$ cat src/rtl/dds_multi_channel.sv
// rtl/dds_multi_channel.sv - N-channel phase-coherent DDS with shadowed per-channel settings
// Quarter-wave sine LUT, 3-stage pipeline (phase index, LUT/sign, scale/round), Q3.13 outputs.
module dds_multi_channel #(
  parameter int N_CH  = 4,
  parameter int ACC_W = 16,
  parameter int PH_W  = 8,
  localparam int CH_W = (N_CH > 1) ? $clog2(N_CH) : 1
) (
  input  logic                 clk,
  input  logic                 rst,
  input  logic                 en,
  input  logic                 load,
  input  logic [CH_W-1:0]      ch_sel,
  input  logic [ACC_W-1:0]     freq_word,
  input  logic [PH_W-1:0]      phase_word,
  input  logic [7:0]           amp_word,
  input  logic                 mode_word,
  input  logic                 commit,
  input  logic                 sync_phase,
  output logic [N_CH*16-1:0]   sample_out,
  output logic                 out_valid
);

  localparam int Q = 1 << (PH_W - 2);

  // Elaboration-time table: round(16383*sin(pi/2*k/Q)) via a Taylor series, no runtime math
  function automatic logic signed [15:0] lut_entry(input int k);
    real x, term, sum;
    x    = 3.14159265358979323846 / 2.0 * real'(k) / real'(Q);
    term = x;
    sum  = x;
    for (int n = 1; n < 10; n++) begin
      term = -term * x * x / real'((2 * n) * (2 * n + 1));
      sum  = sum + term;
    end
    return 16'($rtoi(16383.0 * sum + 0.5));
  endfunction

  logic [ACC_W-1:0]   r_sh_freq   [N_CH];
  logic [PH_W-1:0]    r_sh_phase  [N_CH];
  logic [7:0]         r_sh_amp    [N_CH];
  logic               r_sh_mode   [N_CH];
  logic [ACC_W-1:0]   r_act_freq  [N_CH];
  logic [PH_W-1:0]    r_act_phase [N_CH];
  logic [7:0]         r_act_amp   [N_CH];
  logic               r_act_mode  [N_CH];
  logic [ACC_W-1:0]   r_acc       [N_CH];
  logic [PH_W-1:0]    r_s1_p      [N_CH];
  logic [7:0]         r_s1_amp    [N_CH];
  logic signed [15:0] r_s2_sin    [N_CH];
  logic signed [7:0]  r_s2_amp    [N_CH];
  logic [N_CH*16-1:0] r_sample;
  logic [1:0]         r_fill;

  logic               w_ld   [N_CH];
  logic [PH_W-1:0]    w_p    [N_CH];
  logic [PH_W-2:0]    w_addr [N_CH];
  logic signed [15:0] w_sin  [N_CH];
  logic signed [23:0] w_prod [N_CH];
  logic signed [24:0] w_rnd  [N_CH];
  logic signed [24:0] w_sh   [N_CH];
  logic signed [15:0] w_out  [N_CH];
  logic signed [15:0] w_lut  [0:Q];

  for (genvar k = 0; k <= Q; k++) begin : g_lut
    assign w_lut[k] = lut_entry(k);
  end

  always_comb begin
    for (int i = 0; i < N_CH; i++) begin
      w_ld[i]   = load && (int'(ch_sel) == i);
      w_p[i]    = r_acc[i][ACC_W-1 -: PH_W] + r_act_phase[i]
                + (r_act_mode[i] ? PH_W'(Q) : PH_W'(0));
      // Odd quadrants read the table backwards, upper half-period is negated
      w_addr[i] = r_s1_p[i][PH_W-2] ? (PH_W-1)'(Q) - {1'b0, r_s1_p[i][PH_W-3:0]}
                                    : {1'b0, r_s1_p[i][PH_W-3:0]};
      w_sin[i]  = r_s1_p[i][PH_W-1] ? -w_lut[w_addr[i]] : w_lut[w_addr[i]];
      w_prod[i] = r_s2_sin[i] * r_s2_amp[i];
      w_rnd[i]  = $signed({w_prod[i][23], w_prod[i]}) + 25'sd32;
      w_sh[i]   = w_rnd[i] >>> 6;
      if (w_sh[i] > 25'sd32767) begin
        w_out[i] = 16'sh7FFF;
      end else if (w_sh[i] < -25'sd32768) begin
        w_out[i] = 16'sh8000;
      end else begin
        w_out[i] = w_sh[i][15:0];
      end
    end
  end

  // Settings and accumulators: load/commit are independent of en
  always_ff @(posedge clk or negedge rst) begin
    if (!rst) begin
      for (int i = 0; i < N_CH; i++) begin
        r_sh_freq[i]   <= '0;
        r_sh_phase[i]  <= '0;
        r_sh_amp[i]    <= '0;
        r_sh_mode[i]   <= 1'b0;
        r_act_freq[i]  <= '0;
        r_act_phase[i] <= '0;
        r_act_amp[i]   <= '0;
        r_act_mode[i]  <= 1'b0;
        r_acc[i]       <= '0;
      end
    end else begin
      for (int i = 0; i < N_CH; i++) begin
        if (w_ld[i]) begin
          r_sh_freq[i]  <= freq_word;
          r_sh_phase[i] <= phase_word;
          r_sh_amp[i]   <= amp_word;
          r_sh_mode[i]  <= mode_word;
        end
        if (commit) begin
          r_act_freq[i]  <= w_ld[i] ? freq_word  : r_sh_freq[i];
          r_act_phase[i] <= w_ld[i] ? phase_word : r_sh_phase[i];
          r_act_amp[i]   <= w_ld[i] ? amp_word   : r_sh_amp[i];
          r_act_mode[i]  <= w_ld[i] ? mode_word  : r_sh_mode[i];
        end
        if (commit && sync_phase) begin
          r_acc[i] <= '0;
        end else if (en) begin
          r_acc[i] <= r_acc[i] + r_act_freq[i];
        end
      end
    end
  end

  // Amplitude travels with its phase index so a commit takes effect on a clean sample boundary
  always_ff @(posedge clk or negedge rst) begin
    if (!rst) begin
      for (int i = 0; i < N_CH; i++) begin
        r_s1_p[i]   <= '0;
        r_s1_amp[i] <= '0;
        r_s2_sin[i] <= '0;
        r_s2_amp[i] <= '0;
      end
      r_sample <= '0;
      r_fill   <= '0;
    end else if (en) begin
      for (int i = 0; i < N_CH; i++) begin
        r_s1_p[i]              <= w_p[i];
        r_s1_amp[i]            <= r_act_amp[i];
        r_s2_sin[i]            <= w_sin[i];
        r_s2_amp[i]            <= r_s1_amp[i];
        r_sample[16*i +: 16]   <= w_out[i];
      end
      if (r_fill != 2'd3) begin
        r_fill <= r_fill + 2'd1;
      end
    end
  end

  assign sample_out = r_sample;
  assign out_valid  = en && (r_fill == 2'd3);

endmodule
$ cat config.mk
export PLATFORM = asap7
export DESIGN_NAME = dds_multi_channel
export DESIGN_NICKNAME = d
export VERILOG_FILES = /design/src/rtl/dds_multi_channel.sv
export SDC_FILE = /design/constraint.sdc
export NUM_CORES = 2
export LEC_CHECK = 0
export ABC_AREA = 1
export BUFFER_PORTS_ARGS = -buffer_cell BUFx2_ASAP7_75t_R
export CORE_ASPECT_RATIO = 1.1
export CORE_UTILIZATION = 69
export CORNER = TC
export DETAILED_ROUTE_END_ITERATION = 8
export HOLD_SLACK_MARGIN = 3.0
export PLACE_DENSITY = 0.86
export SLEW_MARGIN = 5
export SYNTH_ARGS = -nofsm -noshare
export SYNTH_HDL_FRONTEND = slang
export SYNTH_SLANG_ARGS = --single-unit
$ cat constraint.sdc
# times in ps, capacitances in fF
create_clock -name clk -period 1670 [get_ports clk]
set_input_delay 334 -clock clk [delete_from_list [all_inputs] [get_ports clk]]
set_output_delay 334 -clock clk [all_outputs]
set_load 2 [all_outputs]
### After elaboration in Yosys (flattened, before gate mapping)

Memory sizes are Yosys's and may differ from the RTL's.
Index checks and enable logic that the tools add are counted.

| word-level totals | value |
|---|---|
| register bits after elaboration | 554 |
| ROM bits | 8192 |
| input port bits | 41 |
| logic and storage cells | 169 |
| output and inout port bits | 65 |
| memories | 4 |

Memories:

| name | words | width | read ports | clocked after memory_dff | wr ports | RTL line | text |
|---|---|---|---|---|---|---|---|
| (name not given) | 128 | 16 | 1 | 0 | 0 | 77 | `w_sin[i] = r_s1_p[i][PH_W-1] ? -w_lut[w_addr[i]] : w_lut[w_addr[i]];` |
| (name not given) | 128 | 16 | 1 | 0 | 0 | 77 |  |
| (name not given) | 128 | 16 | 1 | 0 | 0 | 77 |  |
| (name not given) | 128 | 16 | 1 | 0 | 0 | 77 |  |

| cells by class | value |
|---|---|
| add/sub/neg operators | 25 |
| $mul | 4 |
| $lt $le $gt $ge | 12 |
| bitwise gates (word level) | 4 |
| reduce and logical (&&, ||, !) cells | 9 |
| equal/unequal tests | 5 |
| multiplexer cells | 52 |

Operators with widths:

| operator | number |
|---|---|
| 2-to-1 mux 16 bit | 32 |
| adder 24 x 7 -> 25 bit, second input constant | 4 |
| multiplier 16 x 8 -> 24 bit | 4 |
| > comparator 19 x 16 -> 1 bit, second input constant | 4 |
| < comparator 19 x 16 -> 1 bit, second input constant | 4 |
| adder 16 bit | 4 |
| 2-to-1 mux 8 bit | 8 |
| negation 16 bit | 4 |
| 2-to-1 mux 7 bit | 8 |
| adder 8 x 7 -> 8 bit | 4 |
| adder 8 bit | 4 |
| greater-or-equal comparator 8 bit, second input constant | 4 |
| inverter 7 -> 8 bit | 4 |
| subtractor 7 x 6 -> 7 bit, first input constant | 4 |
| == test 2 bit, second input constant | 3 |
| logical AND 1 bit | 6 |
| 2-to-1 mux 1 bit | 4 |
| adder 2 x 1 -> 2 bit, second input constant | 1 |
| == test 2 x 1 -> 1 bit, second input constant | 1 |
| zero test 2 bit | 1 |
| != test 2 bit, second input constant | 1 |
| AND reduction 2 bit | 1 |
| nonzero test 2 bit | 1 |

### Logic depth before layout (Yosys ltp)

| depth | value |
|---|---|
| word-level depth | 8 |
| depth in mapped cells | 27 |

### Least setup slack after synthesis

OpenSTA, ideal clock, no wires.

| timing path | value |
|---|---|
| path type | input to output |
| from | in en |
| to | out out_valid |
| slack | 838.0 ps |
| required time | 1336.0 ps |
| stages on the path | 5 |
| buffers on the path | 4 |
| data arrival time | 498.0 ps |
| path through | BUFx2 BUFx2 BUFx2 BUFx2 AND3x1 |

| on the way | value |
|---|---|
| cells in the longest elaborated chain, start to end | 1 |

Ends and longest elaborated chain:

| item | RTL line | text |
|---|---|---|
| from (decl) | 11 | `input logic en,` |
| logical AND 1 bit | 154 | `assign out_valid = en && (r_fill == 2'd3);` |
| to (decl) | 21 | `output logic out_valid` |

Every way passes these cells.

### Final worst setup path

| timing path | value |
|---|---|
| from | reg r_s2_amp[18] in the netlist's numbering |
| to | reg r_sample[28] (netlist: sample_out[28]) |

| on the way | value |
|---|---|
| cells in the longest elaborated chain, start to end | 5 |

Ends and longest elaborated chain:

| item | RTL line | text |
|---|---|---|
| from (decl) | 51 | `logic signed [7:0] r_s2_amp [N_CH];` |
| from (signal, indexed assignment) | 144 | `r_s2_amp[i] <= r_s1_amp[i];` |
| multiplier 16 x 8 -> 24 bit * | 78 | `w_prod[i] = r_s2_sin[i] * r_s2_amp[i];` |
| adder 24 x 7 -> 25 bit * | 79 | `w_rnd[i] = $signed({w_prod[i][23], w_prod[i]}) + 25'sd32;` |
| < comparator 19 x 16 -> 1 bit | 83 | `end else if (w_sh[i] < -25'sd32768) begin` |
| 2-to-1 mux 16 bit | 83 |  |
| 2-to-1 mux 16 bit * | 81 | `if (w_sh[i] > 25'sd32767) begin` |
| to (signal, indexed assignment) | 145 | `r_sample[16*i +: 16] <= w_out[i];` |
| to (decl) | 52 | `logic [N_CH*16-1:0] r_sample;` |

Mark *: on every way between the ends. The rest lies on a longest branch, timed or not.
A chain may end at the register's enable or synchronous reset.

==> results.md <==
* Main combinational cell family by area after synthesis: simple AND/OR/NAND/NOR gates
* Wire length per cell after detailed routing at 1.872 um
* Skew-Pair Late Insertion Delay at 115 ps
* Post-Syn Area per Cell at 0.1225 um2
* RSZ-0062 raised after global routing: false
* Ys flop type: DFFASRHQNx1
* Area share of and/or/nand/nor cells after synthesis at 23.49%
* Post-synthesis adder-cell area fraction at 11.89%
* RR Endpoint: sample_out[28]$_DFFE_PN0P_
* Mapped Cells at just under 6,000
* Xor/xnor share of the synthesized area at under 10%
* CTS H-tree depth at 1
* Slew at the pin closest to its max-slew limit at approximately 330 ps
* Area of the mapped netlist at 722.0 um2
* CP endpoint kind: flop
* Final Hold Fails at 0
* CTS max path bufs at 3
* Worst-path clk slew at approximately 18 ps
* Hold WS at ~56 ps
* Chip Height at around 36 um
* Place WS at 678.8 ps
* Vias in the first global route at about 44,000
* Final layout net count at 6,761
* Crit path max fanout at 18
* Worst slew margin at -4.554%
* Routed vias/inst at 7.021
* Netlist cell types at 44
* First-pass GRT wire length at between 20,000 and 25,000 um
* FF-to-FF Start: r_s2_amp[18]$_DFFE_PN0P_
* Slew Viols, Final at 26
* M2 WL at about 3900 um
* Tmin final at 1003 ps
* Final WS setup at 667.2 ps
* FF+latch count, synth at 550
* Post-route clock period utilization at 60.05%
* Row cnt at 125
* Setup Total Neg Slack at 0 ps
* Pre-antenna DRT Iters at 7
* Max Fclk at 997.2 MHz
* Reg2Reg Depth at 17
* Hold_sp: sample_out[15]$_DFFE_PN0P_
* Design Area, Final at 756.2 um2
* Root Driver: BUFx8
* Post-Place Cell Area at around 740 um2
* Gr usage total at 12.92%
* CTS-repair resized insts at 0
* Max_cap viols at 0
* Share of layout cells above drive strength 1 at roughly 16%
* Global route overflow at 0
* WL M3 at 6906 um
* Top-level I/O count at 106
* Initial core utilization at between 60% and 70%
* Area growth syn-to-layout at 4.744%
* Register area share after synthesis at 28.88%
* Number of DRC markers in iteration 0 at 1,135
* Warning count from the yosys run at 1
* Setup CP Type: flop to flop
* Worst clock skew at roughly 18 ps
* Failing checks: max-slew violations
* R2r setup slk at 667 ps
* Clk sinks at 550
* Largest net degree at the start of global routing at 147
* Die footprint at 0.001180 mm2
* Compound-gate portion of the synthesized area at about 18%
* M4 routed WL at between 1000 and 1500 um
* Crit path DAT at roughly 1100 ps
* CP Data Required Time at about 1700 ps
* PortBufs at 105
* Async S/R FF share, synth at 100.0%
* Buffer count from post-CTS setup fixing at 0
* # hold bufs at CTS at 0
* Vias after detailed routing at ~47,000
* Post-DP HPWL at 9852 um
* Final setup fails at 0
* CTS tree: built
* Antenna-violating nets left at 0
* WL final at approximately 12,000 um
* Die width at approximately 33 um
* DR DRC count at 0
* # diodes at 0
* Number of CTS-inserted buffers at 30
* Core area at 0.001039 mm2
* Placer Congestion at 0.5907
* Hold depth at 1
* WHS Endpoint: sample_out[15]$_DFFE_PN0P_
* CP Launch Type: flop
* FILL cells at between 5,000 and 6,000
* Status: finished, violations left
* Type of the tightest min-delay check: flop to flop
[worst max path at each step]
stage	depth (start not counted)	slack (ps)	from	to
3_3_place_gp	17	687	r_s2_amp[20]$_DFFE_PN0P_	sample_out[30]$_DFFE_PN0P_
6_report	17	667	r_s2_amp[18]$_DFFE_PN0P_	sample_out[28]$_DFFE_PN0P_
3_5_place_dp	17	679	r_s2_amp[20]$_DFFE_PN0P_	sample_out[24]$_DFFE_PN0P_
4_1_cts	17	667	r_s2_amp[18]$_DFFE_PN0P_	sample_out[24]$_DFFE_PN0P_
2_1_floorplan	5	838	en	out_valid
5_1_grt	17	619	r_s2_amp[20]$_DFFE_PN0P_	sample_out[23]$_DFFE_PN0P_
[area by class of cell]
cell class | instances | area, um2 | area share, %
inverter | 1156 | 50.84 | 6.723
timing repair buffer | 126 | 10.15 | 1.342
clock buffer | 37 | 10.29 | 1.361
sequential | 550 | 208.5 | 27.57
tap | 313 | 9.127 | 1.207
tie | 550 | 24.06 | 3.181
multi-input combinational | 3890 | 440.1 | 58.20
clock inverter | 18 | 3.120 | 0.4126
[worst max-delay path, cell delays in order, from the launching register on]
cell and delay, ps:
DFFASRHQNx1 129, NOR2x1 31, XOR2x2 42, AO32x1 30, FAx1 70, FAx1 82
FAx1 88, INVx1 21, FAx1 43, FAx1 49, AO21x1 35, AND3x1 26
OR2x2 24, AO21x1 24, AO21x1 24, AO221x1 110, AOI21x1 108, AOI21x1 26
[Yosys cell counts, types with 6 or more instances]
library cell / count / area [um2]
OAI22x1: 34 / 4.957
BUFx6f: 8 / 1.166
OA211x2: 27 / 3.149
NOR3x1: 6 / 0.9623
AND3x1: 65 / 5.686
OA21x2: 145 / 14.80
AO22x1: 27 / 3.543
NOR2x2: 11 / 1.604
NAND2x1: 346 / 30.27
OR2x2: 19 / 1.662
INVx1: 1144 / 50.04
MAJx2: 7 / 0.9185
AO21x1: 540 / 47.24
AOI211x1: 10 / 1.750
AOI22x1: 9 / 1.312
AO32x1: 43 / 5.016
AND2x2: 265 / 23.18
OR3x1: 69 / 6.036
INVx2: 9 / 0.5249
OAI21x1: 165 / 19.25
FAx1: 416 / 84.91
XOR2x2: 290 / 46.51
BUFx3: 23 / 2.012
XNOR2x2: 60 / 9.623
NAND2x2: 8 / 1.166
NAND3x1: 23 / 3.689
AO221x1: 21 / 3.062
NOR2x1: 1064 / 93.08
BUFx2: 262 / 19.10
DFFASRHQNx1: 550 / 208.5
AOI21x1: 194 / 22.63
[state kept, by name, indices dropped and copies added (netlist names), 60 cells and up]
| name | flops |
|---|---|
| r_acc | 64 |
| r_sh_freq | 64 |
| r_act_freq | 64 |
| r_s2_sin | 60 |
| sample_out | 64 |
[logic make-up (layout without fill, tap and decap cells)]
family                   after synthesis  after routing
buffers and inverters               1451           1337
XOR/XNOR                             350            350
flip-flops                           550            550
AND/OR/NAND/NOR                     1891           1891
AO/OA/AOI/OAI                       1226           1226
other                                  1            550
adder cells (fa/ha/maj)              423            423
[placed cells by master (no fill, tap or decap), types with 7 or more instances in the layout]
cell type,instances
AND2x2,265
AND3x1,65
AO21x1,540
AO221x1,21
AO22x1,27
AO32x1,43
AOI211x1,10
AOI21x1,194
AOI22x1,9
BUFx16f,27
BUFx2,104
BUFx3,16
BUFx8,8
DFFASRHQNx1,550
FAx1,416
INVx1,1144
INVx2,8
INVx3,11
MAJx2,7
NAND2x1,346
NAND2x2,8
NAND3x1,23
NOR2x1,1064
NOR2x2,11
OA211x2,27
OA21x2,145
OAI21x1,165
OAI22x1,34
OR2x2,19
OR3x1,69
TIEHIx1,550
XNOR2x2,60
XOR2x2,290
[metal layers]
layer,GRT usage [%],share of wire [%],up-vias
M3,29.24,56,2737
M2,30.10,32,26340
M5,1.460,1.7,10
M1,-,-,17360
M4,1.869,11,176
M7,0,0.016,-
M6,0,0.10,2
[through the flow]
step	util, %	cells
6_report	72.79	6640
5_1_grt	72.79	6640
4_1_cts	72.79	6640
3_5_place_dp	71.50	6585
3_3_place_gp	71.50	6585
2_1_floorplan	-	6441
Power is not shown: default switching activity piles up to over one toggle a cycle in this logic, so the estimate is an artifact.
